**src/rtl/traffic_light_ctrl.sv**
```systemverilog
// -----------------------------------------------------------------------------
// traffic_light_ctrl
//
// Phase sequencer for a single main/side intersection with a pedestrian
// crossing. A free-running prescaler produces one tick every TICK_DIV clocks.
// An 8-bit tick counter measures how long the current phase has lasted.
// Both counters restart whenever a new phase is entered. A phase of N ticks
// therefore lasts exactly N*TICK_DIV clocks.
//
// A rising edge on the debounced, level-held pedestrian button latches a walk
// request. The request is served by a WALK phase that is inserted between the
// main-road clearance and the side-road green.
//
// Optional feature (compile-time macro TLC_WALK_FLASH_EN):
//   defined   - during the last FLASH_TICKS ticks of WALK the walk light
//               blinks once per tick. It is on for the first TICK_DIV/2 clocks
//               of each tick and off for the rest.
//   undefined - the walk light is solid for the whole WALK phase and
//               FLASH_TICKS has no effect.
//
// Ports:
//   clk        in   system clock
//   rst        in   asynchronous, active-high reset
//   walk_req   in   debounced pedestrian button, level (high while held)
//   sensor     in   side-street car present, level
//   main_light out  {R,Y,G} one-hot, main road
//   side_light out  {R,Y,G} one-hot, side road
//   walk_light out  walk signal
//   walk_ack   out  one-cycle pulse when a new walk request is latched
//   state_o    out  current state encoding (debug)
// -----------------------------------------------------------------------------
module traffic_light_ctrl #(
  parameter logic [15:0] TICK_DIV     = 16'd50000,
  parameter logic [7:0]  GREEN_TICKS  = 8'd10,
  parameter logic [7:0]  YELLOW_TICKS = 8'd3,
  parameter logic [7:0]  ALLRED_TICKS = 8'd1,
  parameter logic [7:0]  SIDE_TICKS   = 8'd6,
  parameter logic [7:0]  WALK_TICKS   = 8'd5,
  parameter logic [7:0]  FLASH_TICKS  = 8'd2
) (
  input  logic       clk,
  input  logic       rst,
  input  logic       walk_req,
  input  logic       sensor,
  output logic [2:0] main_light,
  output logic [2:0] side_light,
  output logic       walk_light,
  output logic       walk_ack,
  output logic [2:0] state_o
);

  // Light codes, {R,Y,G}.
  localparam logic [2:0] LIGHT_RED    = 3'b100;
  localparam logic [2:0] LIGHT_YELLOW = 3'b010;
  localparam logic [2:0] LIGHT_GREEN  = 3'b001;

  typedef enum logic [2:0] {
    MAIN_GREEN  = 3'd0,
    MAIN_YELLOW = 3'd1,
    ALL_RED_A   = 3'd2,
    WALK        = 3'd3,
    SIDE_GREEN  = 3'd4,
    SIDE_YELLOW = 3'd5,
    ALL_RED_B   = 3'd6
  } state_t;

  // ---------------------------------------------------------------------------
  // Registered state
  // ---------------------------------------------------------------------------
  state_t      state_q;
  state_t      state_d;
  logic [15:0] presc_q;
  logic [15:0] presc_d;
  logic [7:0]  tick_cnt_q;
  logic [7:0]  tick_cnt_d;
  logic        walk_req_q;
  logic        walk_pending_q;
  logic        walk_pending_d;
  logic        walk_ack_d;
  logic [2:0]  main_light_d;
  logic [2:0]  side_light_d;
  logic        walk_light_d;

  // ---------------------------------------------------------------------------
  // Timing helpers
  // ---------------------------------------------------------------------------
  logic tick;
  logic green_done;
  logic state_change;
  logic entering_walk;
  logic walk_edge;

  assign tick = (presc_q == TICK_DIV - 16'd1);

  // The main-green counter saturates at GREEN_TICKS. Once it gets there the
  // minimum green has elapsed and the phase may end on any cycle, not only on
  // a tick. This makes a car or a request that arrives late get served at once.
  assign green_done = (tick_cnt_q == GREEN_TICKS) ||
                      (tick && (tick_cnt_q == GREEN_TICKS - 8'd1));

  assign walk_edge = walk_req && !walk_req_q;

  // ---------------------------------------------------------------------------
  // Next-state logic
  // ---------------------------------------------------------------------------
  // NOTE: every signal assigned in an always_comb block gets a default value on
  // its first line. Otherwise a path that does not assign it infers a latch.
  always_comb begin
    state_d = state_q;
    unique case (state_q)
      MAIN_GREEN: begin
        if (green_done && (sensor || walk_pending_q)) state_d = MAIN_YELLOW;
      end
      MAIN_YELLOW: begin
        if (tick && (tick_cnt_q == YELLOW_TICKS - 8'd1)) state_d = ALL_RED_A;
      end
      ALL_RED_A: begin
        if (tick && (tick_cnt_q == ALLRED_TICKS - 8'd1))
          state_d = walk_pending_q ? WALK : SIDE_GREEN;
      end
      WALK: begin
        if (tick && (tick_cnt_q == WALK_TICKS - 8'd1))
          state_d = sensor ? SIDE_GREEN : ALL_RED_B;
      end
      SIDE_GREEN: begin
        if (tick && (tick_cnt_q == SIDE_TICKS - 8'd1)) state_d = SIDE_YELLOW;
      end
      SIDE_YELLOW: begin
        if (tick && (tick_cnt_q == YELLOW_TICKS - 8'd1)) state_d = ALL_RED_B;
      end
      ALL_RED_B: begin
        if (tick && (tick_cnt_q == ALLRED_TICKS - 8'd1)) state_d = MAIN_GREEN;
      end
      // The unused encoding 7 goes to a safe all-red clearance state.
      default: state_d = ALL_RED_B;
    endcase
  end

  assign state_change  = (state_d != state_q);
  assign entering_walk = (state_d == WALK) && (state_q != WALK);

  // ---------------------------------------------------------------------------
  // Prescaler and tick counter; both restart on phase entry
  // ---------------------------------------------------------------------------
  always_comb begin
    presc_d    = presc_q + 16'd1;
    tick_cnt_d = tick_cnt_q;
    if (state_change) begin
      presc_d    = '0;
      tick_cnt_d = '0;
    end else if (tick) begin
      presc_d = '0;
      // Only main green can stay past its terminal tick. Its counter holds at
      // GREEN_TICKS so it does not wrap back into the minimum-green window.
      if (!((state_q == MAIN_GREEN) && (tick_cnt_q == GREEN_TICKS)))
        tick_cnt_d = tick_cnt_q + 8'd1;
    end
  end

  // ---------------------------------------------------------------------------
  // Walk request latch
  // ---------------------------------------------------------------------------
  // Clearing on entry to WALK takes priority over a simultaneous edge, so that
  // edge is dropped without an ack. Edges during WALK are ignored.
  always_comb begin
    walk_pending_d = walk_pending_q;
    walk_ack_d     = 1'b0;
    if (entering_walk) begin
      walk_pending_d = 1'b0;
    end else if (walk_edge && (state_q != WALK)) begin
      walk_pending_d = 1'b1;
      walk_ack_d     = !walk_pending_q;
    end
  end

  // ---------------------------------------------------------------------------
  // Light decode from the next state
  // ---------------------------------------------------------------------------
  // The decode uses the next state, so the registered lights change in the
  // same cycle as state_o. Any encoding outside the table shows all red.
  always_comb begin
    main_light_d = LIGHT_RED;
    side_light_d = LIGHT_RED;
    walk_light_d = 1'b0;
    case (state_d)
      MAIN_GREEN:  main_light_d = LIGHT_GREEN;
      MAIN_YELLOW: main_light_d = LIGHT_YELLOW;
      SIDE_GREEN:  side_light_d = LIGHT_GREEN;
      SIDE_YELLOW: side_light_d = LIGHT_YELLOW;
      WALK: begin
`ifdef TLC_WALK_FLASH_EN
        // The counter values used here are the ones the registered light
        // will be displayed with. Inside the flash window the light is on for
        // the first half of each tick.
        if (tick_cnt_d >= (WALK_TICKS - FLASH_TICKS))
          walk_light_d = (presc_d < (TICK_DIV >> 1));
        else
          walk_light_d = 1'b1;
`else
        walk_light_d = 1'b1;
`endif
      end
      default: begin
        main_light_d = LIGHT_RED;
        side_light_d = LIGHT_RED;
      end
    endcase
  end

  // ---------------------------------------------------------------------------
  // Registers
  // ---------------------------------------------------------------------------
  // NOTE: sequential state is updated only with non-blocking assignments, so
  // every register samples the values from before this edge, whatever order
  // the statements are written in.
  always_ff @(posedge clk or posedge rst) begin
    if (rst) begin
      state_q        <= MAIN_GREEN;
      presc_q        <= '0;
      tick_cnt_q     <= '0;
      walk_req_q     <= 1'b0;
      walk_pending_q <= 1'b0;
      walk_ack       <= 1'b0;
      main_light     <= LIGHT_GREEN;
      side_light     <= LIGHT_RED;
      walk_light     <= 1'b0;
    end else begin
      state_q        <= state_d;
      presc_q        <= presc_d;
      tick_cnt_q     <= tick_cnt_d;
      walk_req_q     <= walk_req;
      walk_pending_q <= walk_pending_d;
      walk_ack       <= walk_ack_d;
      main_light     <= main_light_d;
      side_light     <= side_light_d;
      walk_light     <= walk_light_d;
    end
  end

  assign state_o = state_q;

endmodule

```
**config.mk**
```make
export PLATFORM = asap7
export DESIGN_NAME = traffic_light_ctrl
export DESIGN_NICKNAME = d
export VERILOG_FILES = /design/src/rtl/traffic_light_ctrl.sv
export SDC_FILE = /design/constraint.sdc
export NUM_CORES = 1
export LEC_CHECK = 0
export ABC_AREA = 1
export BUFFER_PORTS_ARGS = -buffer_cell BUFx2_ASAP7_75t_R
export CAP_MARGIN = 20
export CORE_ASPECT_RATIO = 1.25
export CORE_MARGIN = 2.5
export CORE_UTILIZATION = 46
export CORNER = BC
export CTS_BUF_LIST = BUFx2_ASAP7_75t_R BUFx4_ASAP7_75t_R BUFx8_ASAP7_75t_R
export DETAILED_ROUTE_END_ITERATION = 8
export PLACE_DENSITY = 0.63
export SLEW_MARGIN = 10
export SYNTH_ARGS = -nofsm -noshare
export SYNTH_HDL_FRONTEND = slang
export SYNTH_SLANG_ARGS = --single-unit
```
**constraint.sdc**
```tcl
# times in ps, capacitances in fF
create_clock -name clk -period 610 [get_ports clk]
set_input_delay 0 -clock clk [delete_from_list [all_inputs] [get_ports clk]]
set_output_delay 0 -clock clk [all_outputs]
set_load 1 [all_outputs]
```
[Word-level counts from Yosys, hierarchy flattened]
Cells that the tools add are included.
Word-level totals
  memories kept: 0
  bits in writable memories: 0
  word-level logic and storage cells: 72
  ROM bits: 0
  output and inout port bits: 11
  bits of input ports: 4
  register bits: 37
  bits in latches: 0
Cells by class
  equal/unequal tests: 19
  bitwise gates (word level): 0
  shifts and indexed selects: 0
  muxes and demuxes: 22
  div/mod/pow operators: 0
  reductions and logical operators: 20
  multiply operators: 0
  order comparisons: 0
  add/sub/neg operators: 2
Operator list (number)
  $mux W16: 2
  $mux W3: 8
  $mux W8: 3
  $pmux W3 S7: 1
  $add A16 B1 Y16 const B: 1
  $eq A16 B16 Y1 const B: 1
  $eq A8 B3 Y1 const B: 2
  $eq A8 B4 Y1 const B: 2
  $eq A3 B3 Y1 const B: 5
  $pmux W3 S2: 2
  $logic_and A1 B1 Y1: 10
  $eq A3 B2 Y1 const B: 3
  $add A8 B1 Y8 const B: 1
  $eq A8 B2 Y1 const B: 1
  $logic_not A8 Y1: 1
  $eq A3 B1 Y1 const B: 2
  $logic_not A3 Y1: 2
  $mux W1: 5
  $reduce_bool A2 Y1: 2
  $ne A3 B2 Y1 const B: 1
  $ne A3 B3 Y1: 1
  $logic_not A1 Y1: 2
  $logic_or A1 B1 Y1: 2
  $mux W2: 1
  other kinds (2): 2

[Logic depth before layout (Yosys ltp)]
Gate-level depths: netlist of run 1.
  word-level depth: 9
  mapped depth: 13
  gate-level depth less buffers: 11

[Worst setup path after synthesis of run 1]
No wires, ideal clock.
  path type: flip-flop to flip-flop
  from: reg presc_q[4]
  to: reg presc_q[1]
  cell stages (with the launch flop): 13
  path slack: 348.2 ps
  clock period less this slack: 261.8 ps
  path buffers: 1
  data required time: 594.7 ps
  arrival time: 246.4 ps
  path through: DFFASRHQNx1 > INVx1 > NOR2x1 > NAND2x1 > NOR2x2 > NAND2x1 > NOR2x1 > OAI21x1 > OAI21x1 > OAI21x1 > NAND2x2 > BUFx3 > NOR3x2
On the way
  longest elaborated chain between the ends: 8
  elaborated cells on any way between the ends: 19
  those cells by class: eq/ne: 2; mux: 10; reduce/logical: 7
Ends and longest elaborated chain
  start: declaration: RTL line 72  | logic [15:0] presc_q;
  start signal: assignment: RTL line 229  | presc_q <= presc_d;
  $eq A16 B16 Y1 (*): RTL line 93  | assign tick = (presc_q == TICK_DIV - 16'd1);
  $logic_and A1 B1 Y1: RTL line 99  | (tick && (tick_cnt_q == GREEN_TICKS - 8'd1));
  $logic_or A1 B1 Y1: RTL line 98  | assign green_done = (tick_cnt_q == GREEN_TICKS) ||
  $logic_and A1 B1 Y1: RTL line 112  | if (green_done && (sensor || walk_pending_q)) state_d = MAIN_YELLOW;
  $mux W3: RTL line 112
  $pmux W3 S7: RTL line 110  | unique case (state_q)
  $ne A3 B3 Y1: RTL line 139  | assign state_change = (state_d != state_q);
  $mux W16 (*): RTL line 148  | if (state_change) begin
  named net presc_d[1]: RTL line 73  | logic [15:0] presc_d;
Mark *: on every way through the listed nets, which the timed path passes. The rest lies on a longest branch.
A chain may end at the register's enable or synchronous reset.

[Final worst setup path of run 1]
  from: reg presc_q[0]
  to: reg presc_q[15]
On the way
  longest elaborated chain between the ends: 8
  elaborated cells on any way between the ends: 20
  those cells by class: add/sub: 1; eq/ne: 2; mux: 10; reduce/logical: 7
Ends and longest elaborated chain
  $eq A16 B16 Y1 (*): RTL line 93
  $logic_and A1 B1 Y1: RTL line 99
  $logic_or A1 B1 Y1: RTL line 98
  $logic_and A1 B1 Y1: RTL line 112
  $mux W3: RTL line 112
  $pmux W3 S7 (*): RTL line 110
  named net state_d[1]: RTL line 71  | state_t state_d;
  $ne A3 B3 Y1 (*): RTL line 139
  $mux W16 (*): RTL line 148
  named net presc_d[15]: RTL line 73
Marks and branches as above.

==> results of run 1 <==
[registers in the layout, summed over array words and instances, names as in the netlist]
signal and cells:
walk_light 1, main_light 3, tick_cnt_q 8, walk_pending_q 1, side_light 3, walk_req_q 1
presc_q 16, state_o 3, walk_ack 1
[worst max-delay path, cell delays in order, from the launching register on]
cell         delay (ps)
DFFASRHQNx1          56
NOR2x2               18
NAND2x2              23
INVx4                14
NAND2x2              12
NOR2x2               14
NAND3x2              18
INVx3                 8
NOR2x2               10
NAND3x2              14
OAI21x1              95
BUFx3                47
NOR3x1               12
[cells in the mapped netlist, types with 4 or more instances]
cell | n | area [sq um]
AND3x1 | 5 | 0.437
AO21x1 | 6 | 0.525
XNOR2x2 | 4 | 0.642
NOR2x2 | 10 | 1.46
DFFASRHQNx1 | 37 | 14.0
AND4x1 | 4 | 0.408
OAI21x1 | 8 | 0.933
AND2x2 | 8 | 0.700
NAND3x1 | 12 | 1.92
NAND2x2 | 8 | 1.17
NOR3x1 | 9 | 1.44
NOR3x2 | 20 | 5.83
XOR2x2 | 11 | 1.76
INVx2 | 4 | 0.233
NOR2x1 | 27 | 2.36
INVx1 | 40 | 1.75
AOI21x1 | 6 | 0.700
NAND2x1 | 38 | 3.32
NAND3x2 | 5 | 1.46
[cell families (layout without fill, tap and decap cells)]
group / after synthesis / after routing / share of synthesized area (%)
AO/OA/AOI/OAI: 22 / 22 / 5.67
XOR/XNOR: 15 / 15 / 5.47
buffers and inverters: 57 / 83 / 8.10
flip-flops: 37 / 37 / 31.9
other: 1 / 37 / 0.0995
AND/OR/NAND/NOR: 155 / 155 / 48.7
[power groups by stage]
stage | registers [mW] | logic [mW] | clock network (mW)
after global routing | 0.0560 | 0.00688 | 0.0521
after CTS | 0.0560 | 0.00635 | 0.0499
after global placement | 0.0579 | 0.00497 | 0
after detailed placement | 0.0579 | 0.00497 | 0
after floorplan | 0.0579 | 0.00393 | 0
final | 0.0560 | 0.00639 | 0.0481
[metal layers]
layer | vias up | track usage [%]
M7 | - | 0
M6 | 0 | 0
M5 | 0 | 0.988
M4 | 15 | 0.993
M3 | 74 | 8.24
M2 | 1399 | 8.45
M1 | 960 | -
[how the worst min path moves through the flow]
stage / end / from / slack (ps) / depth (start not counted)
floorplan: walk_req_q / walk_req / -10 / 0
global placement: walk_req_q / walk_req / 2 / 1
detailed placement: walk_req_q / walk_req / 2 / 1
CTS: state_o[1] / sensor / 2 / 5
global route: walk_req_q / walk_req / 2 / 5
finish: walk_req_q / walk_req / 4 / 5
[area by class of cell]
type / instances / area share (%)
Tap cell: 78 / 4.63
Clock buffer: 6 / 0.890
Inverter: 48 / 4.69
Multi-Input combinational cell: 192 / 53.5
Sequential cell: 37 / 28.5
Tie cell: 37 / 3.29
Timing Repair Buffer: 27 / 4.09
Clock inverter: 2 / 0.356
[timing repair]
| action | CTS | global route |
|---|---|---|
| gates resized for setup | 0 | 0 |
| hold endpoints to repair | 14 | 0 |
| hold buffers | 10 | 0 |
[metrics by stage]
stage | instances | util, % | hold slack (ps) | setup WS (ps)
finish | 427 | 53.7 | 3.76 | 248
global placement | 409 | 52.2 | 2.30 | 259
global route | 427 | 53.7 | 1.63 | 230
CTS | 427 | 53.7 | 2.30 | 251
detailed placement | 409 | 52.2 | 2.27 | 256
floorplan | 323 | - | -9.97 | 348
==> run_results.csv, run 1 <==
group,metric,value,unit
pwr,seqPwrFrac,50.7,%
sta,fin_crit,362,ps
floorplanning,start_util,48.0,%
pwr,irDropWorstVdd,0.874,mV
floorplanning,io_pins,15,
placed_design,port_buffers,14,
synthesis,synth_cell_types,35,
global_route,first_global_vias,2338,
clocking,postCtsSetupBuffers,0,
critical_path,worstSetupStartpoint,"presc_q[0]",
route,drtPass1Iterations,2,
cells_and_area,layout.nets,352,
synthesis,mappedNetlistArea,43.9,sq um
route,drc,0,
worst_hold_path,hp-class,"in2reg",
critical_path,reg2reg_to,"presc_q[15]",
cells_and_area,multi_input_area,26.3,sq um
route,post_drt_wl_per_cell,1.55,um
floorplanning,rows,39,
route,drtIter0Drc,44,
clocking,cts_sinks,37,
critical_path,worstSetupPathType,"reg2reg",
cells_and_area,design_area,49.2,sq um
cells_and_area,drive_above_1_share,33.0,%
cells_and_area,num_antenna_cells,0,
route,ant_nets,0,
pwr,finalPower,0.111,mW
status,status,"complete, no violations",
synthesis,ys_ff_latch,37,
clocking,clkTransAtPathRegs,28,ps
sta,setup_violations,0,
synthesis,ys_warn_count,1,
synthesis,synthCells,287,
sta,relSlewSlack,26.3,%
clocking,numCtsBuffers,5,
pwr,p_sw,0.0374,mW
pwr,switching_share,33.8,%
pwr,clkPwrFrac,43.6,%
floorplanning,die_h,15.9,um
critical_path,worstPathArrival,395,ps
route,m3_length,355,um
cells_and_area,layout_commonest_cell,"INVx1",
sta,tightest_slew,236,ps
pwr,combinationalPowerShare,5.8,%
clocking,root_buffer,"BUFx2",
critical_path,ff2ff_setup_slack,248,ps
sta,rsz0062_at_grt,"no",
cells_and_area,layout_common_cells,"INVx1 (40), NAND2x1 (38), DFFASRHQNx1 (37), TIEHIx1 (37), BUFx2 (30)",
floorplanning,core,91.5,sq um
route,vias_per_cell,5.73,
sta,finalHoldViolations,0,
pwr,p_int,0.0731,mW
clocking,htree_num_levels,2,
critical_path,worstPathMaxFanout,14,
synthesis,syn_area_per_cell,0.153,sq um
placed_design,hpwl,527,um
critical_path,worst_ep_required_time,643,ps
route,vias,2448,
clocking,cts_buffer_depth,2,
global_route,grt_overflow,0,
floorplanning,die_x,13.7,um
sta,fin_tns_setup,0,ps
floorplanning,dieArea,219,sq um
critical_path,reg2reg_depth,12,
route,wl,660,um
clocking,cts_tree,"built",
global_route,grt_use_total,3.88,%
route,wl_m4,27,um
critical_path,crit_end,"presc_q[15]",
route,dr.max_layer_used,"M5",
pwr,p_leak,25.1,nW
sta,fin_skew,4.42,ps
global_route,grt_pass1_wl,1130,um
critical_path,regToRegStartpoint,"presc_q[0]",
route,wl_m2,264,um
synthesis,ys.flop_type,"DFFASRHQNx1",
synthesis,async_flop_share,100,%
pwr,p_per_area,2250,nW/um^2
clocking,clock_latency,40,ps
critical_path,critPathCaptureType,"flop",
critical_path,critPathLaunchType,"flop",
global_route,grt_start_max_net_pins,28,
sta,fmax,2760,MHz
placed_design,dpl_cell_area,47.8,sq um
sta,slew_viol_final,0,
sta,min_period_over_period,59.4,%
cells_and_area,regArea,14.0,sq um
flow_run,cap_violations,0,
synthesis,yosysSeqAreaShare,31.9,%
placed_design,gp_congestion,0.552,
cells_and_area,syn_to_final_growth,11.9,%
cells_and_area,n_fill_cell,469,
No activity file was read; power rests on OpenSTA's default activity.
==> run 2: changes to the inputs <==
ABC_AREA = 0   (was 1)
clock period = 350 ps   (was 610 ps; I/O delays follow)
==> run_results.csv, run 2 <==
group,metric,value,unit
cells_and_area,num_antenna_cells,0,
clocking,numCtsBuffers,5,
cells_and_area,reg_top3,"presc_q x16, tick_cnt_q x8",
placed_design,dp_slack,59.5,ps
sta,fin_crit,296,ps
pwr,seqPwrFrac,53.6,%
cells_and_area,largest_register_ffs,16,
global_route,grt_start_max_net_pins,38,
global_route,first_global_vias,1898,
route,drc,0,
sta,tightest_slew,84.9,ps
synthesis,synth_cell_types,30,
synthesis,async_flop_share,100,%
cells_and_area,syn_to_final_growth,16.7,%
pwr,p_per_area,5190,nW/um^2
placed_design,hpwl,409,um
pwr,irDropWorstVdd,1.32,mV
pwr,finalPower,0.180,mW
critical_path,critPathLaunchType,"flop",
floorplanning,core,61.6,sq um
status,status,"complete, no violations",
pwr,p_sw,0.0595,mW
route,post_drt_wl_per_cell,1.63,um
global_route,grt_overflow,0,
critical_path,worst_ep_required_time,375,ps
sta,rsz0062_at_grt,"no",
cells_and_area,postLayoutCoreUtil,56.2,%
route,drtPass1Iterations,2,
clocking,cts_buffer_depth,2,
synthesis,yosys.area_share.simple,30.6,%
global_route,grt_use_total,3.88,%
sta,timing.hold.ws,7.57,ps
pwr,p_leak,16.6,nW
critical_path,slowest_stage,"DFFASRHQNx1",
synthesis,synth.area.top_cells,"DFFASRHQNx1 (47%), AND3x1 (6.2%), INVx1 (5.2%), AND4x1 (4.8%), AND2x2 (4.1%)",
placed_design,gp_congestion,0.558,
route,vias,2054,
pwr,clkPwrFrac,41.0,%
sta,setup_violations,0,
synthesis,yosysTopAreaCell,"DFFASRHQNx1",
critical_path,worstSetupPathType,"reg2reg",
sta,slew_viol_final,0,
critical_path,worstPathMaxFanout,7,
clocking,postCtsSetupBuffers,0,
floorplanning,die_x,12.2,um
global_route,grt_pass1_wl,878,um
cells_and_area,drive_above_1_share,21.7,%
sta,relSlewSlack,73.5,%
critical_path,worst-path-buf-inv,0,
critical_path,regToRegStartpoint,"presc_q[0]",
critical_path,cpMostUsedCell,"OR4x1",
worst_hold_path,min_from,"walk_req",
pwr,switching_share,33.1,%
critical_path,worstPathArrival,321,ps
critical_path,worstSetupStartpoint,"presc_q[0]",
synthesis,ys_ff_latch,37,
worst_hold_path,hold_depth,5,
flow_run,cap_violations,0,
floorplanning,dieArea,170,sq um
floorplanning,io_pins,15,
synthesis,synth_common_cells,"DFFASRHQNx1 (37), INVx1 (35), AND3x1 (21), AND2x2 (14), AND4x1 (14)",
critical_path,slowest_delay,61,ps
synthesis,mappedNetlistArea,29.7,sq um
route,wl,540,um
synthesis,ys.flop_type,"DFFASRHQNx1",
critical_path,path_depth,7,
sta,fin_ws,54.5,ps
cells_and_area,layout_common_cells,"DFFASRHQNx1 (37), TIEHIx1 (37), INVx1 (35), BUFx2 (25), AND3x1 (21)",
floorplanning,rows,32,
sta,min_period_over_period,84.4,%
clocking,cts_tree,"built",
sta,finalHoldViolations,0,
floorplanning,die_h,14.0,um
synthesis,synth_comb_area_leader,"simple AND/OR/NAND/NOR gates",
synthesis,synth_adder_area_share,0,%
synthesis,synth_xor_xnor_area_share,6.04,%
synthesis,ys_warn_count,1,
critical_path,path_cells,"OR4x1 -> OR4x1 -> OR4x1 -> OR4x1 -> OR3x1 -> XNOR2x1 -> AND3x2",
floorplanning,start_util,48.2,%
clocking,clock_latency,39,ps
route,vias_per_cell,6.21,
clocking,root_buffer,"BUFx2",
critical_path,critPathCaptureType,"flop",
pwr,combinationalPowerShare,5.4,%
clocking,clkTransAtPathRegs,25,ps
synthesis,synthCells,210,
sta,fmax,3380,MHz
route,drtIter0Drc,76,
route,ant_nets,0,
clocking,cts_sinks,37,
placed_design,port_buffers,14,
pwr,p_int,0.120,mW
synthesis,synth.most_common_cell,"DFFASRHQNx1",
worst_hold_path,hp-class,"in2reg",
sta,fin_skew,3.68,ps
critical_path,critPathTopFamily,"simple AND/OR/NAND/NOR gates",
critical_path,reg2reg_depth,7,
synthesis,synth.top_cell.area_share,47.3,%
synthesis,yosysSeqAreaShare,47.3,%
cells_and_area,layout.nets,271,
sta,fin_tns_setup,0,ps
synthesis,synth_compound_area_share,8.70,%
cells_and_area,regMostFlops,"presc_q",
synthesis,syn_area_per_cell,0.141,sq um
clocking,htree_num_levels,2,
run 2: changes by cell type after synthesis, moves of 8 or more:
cell     delta
OR3x1       +9
NOR3x1      -8
XOR2x2      -9
AND4x1     +10
NOR2x1     -21
NOR2x2     -10
NOR3x2     -20
AND3x1     +16
NAND3x1    -12
NAND2x1    -28
NAND2x2     -8
run 2: path summary, 6_finish.rpt:
check / end / slack [ps]
setup / recovery: presc_q[15] / 54
hold / removal: walk_req_q / 8
setup reg to reg: presc_q[15] / 54
hold reg to reg: walk_ack / 40
max in group asynchronous: main_light[0] / 300
min in group asynchronous: presc_q[4] / 10
run 2: kinds of logic after synthesis:
group | after synthesis
flops | 37
compound gates | 22
simple gates | 96
other cells | 1
xor+xnor | 11
buf+inv | 43
run 2: worst register-to-register path: stages, from the launching register on:
cell,delay (ps)
DFFASRHQNx1,61
OR4x1,45
OR4x1,42
OR4x1,37
OR4x1,38
OR3x1,29
XNOR2x1,10
AND3x2,21
run 2: timing repair:
item,4_1_cts,5_1_grt
hold endpoints to repair,40,0
hold buffers,6,0
gates resized for setup,0,0
run 2: per-stage QoR:
step	area (sq um)	cells
after floorplan	31.2	246
after global placement	33.7	318
after detailed placement	33.7	318
after CTS	34.6	331
after global routing	34.6	331
final	34.6	331
run 2: layout make-up:
type / instances / area (sq um)
Tie cell: 37 / 1.62
Timing Repair Buffer: 22 / 1.63
Sequential cell: 37 / 14.0
Fill cell: 361 / 27.0
Clock buffer: 5 / 0.365
Multi-Input combinational cell: 129 / 13.4
Tap cell: 64 / 1.87
Inverter: 35 / 1.53
Clock inverter: 2 / 0.131
run 2: metal layers:
layer	wire length (um)	global-route usage (%)	up-vias
M5	11	1.11	0
M6	0	0	0
M3	288	8.40	109
M2	202	8.09	1135
M4	38	1.07	12
M7	0	0	-
M1	-	-	798
run 2: power groups by stage:
stage	Clock [mW]	Sequential [mW]	Combinational [mW]
CTS	0.0750	0.0962	0.00963
floorplan	0	0.0996	0.00636
global route	0.0795	0.0963	0.0106
finish	0.0737	0.0962	0.00974
detailed placement	0	0.0995	0.00818
global placement	0	0.0995	0.00813
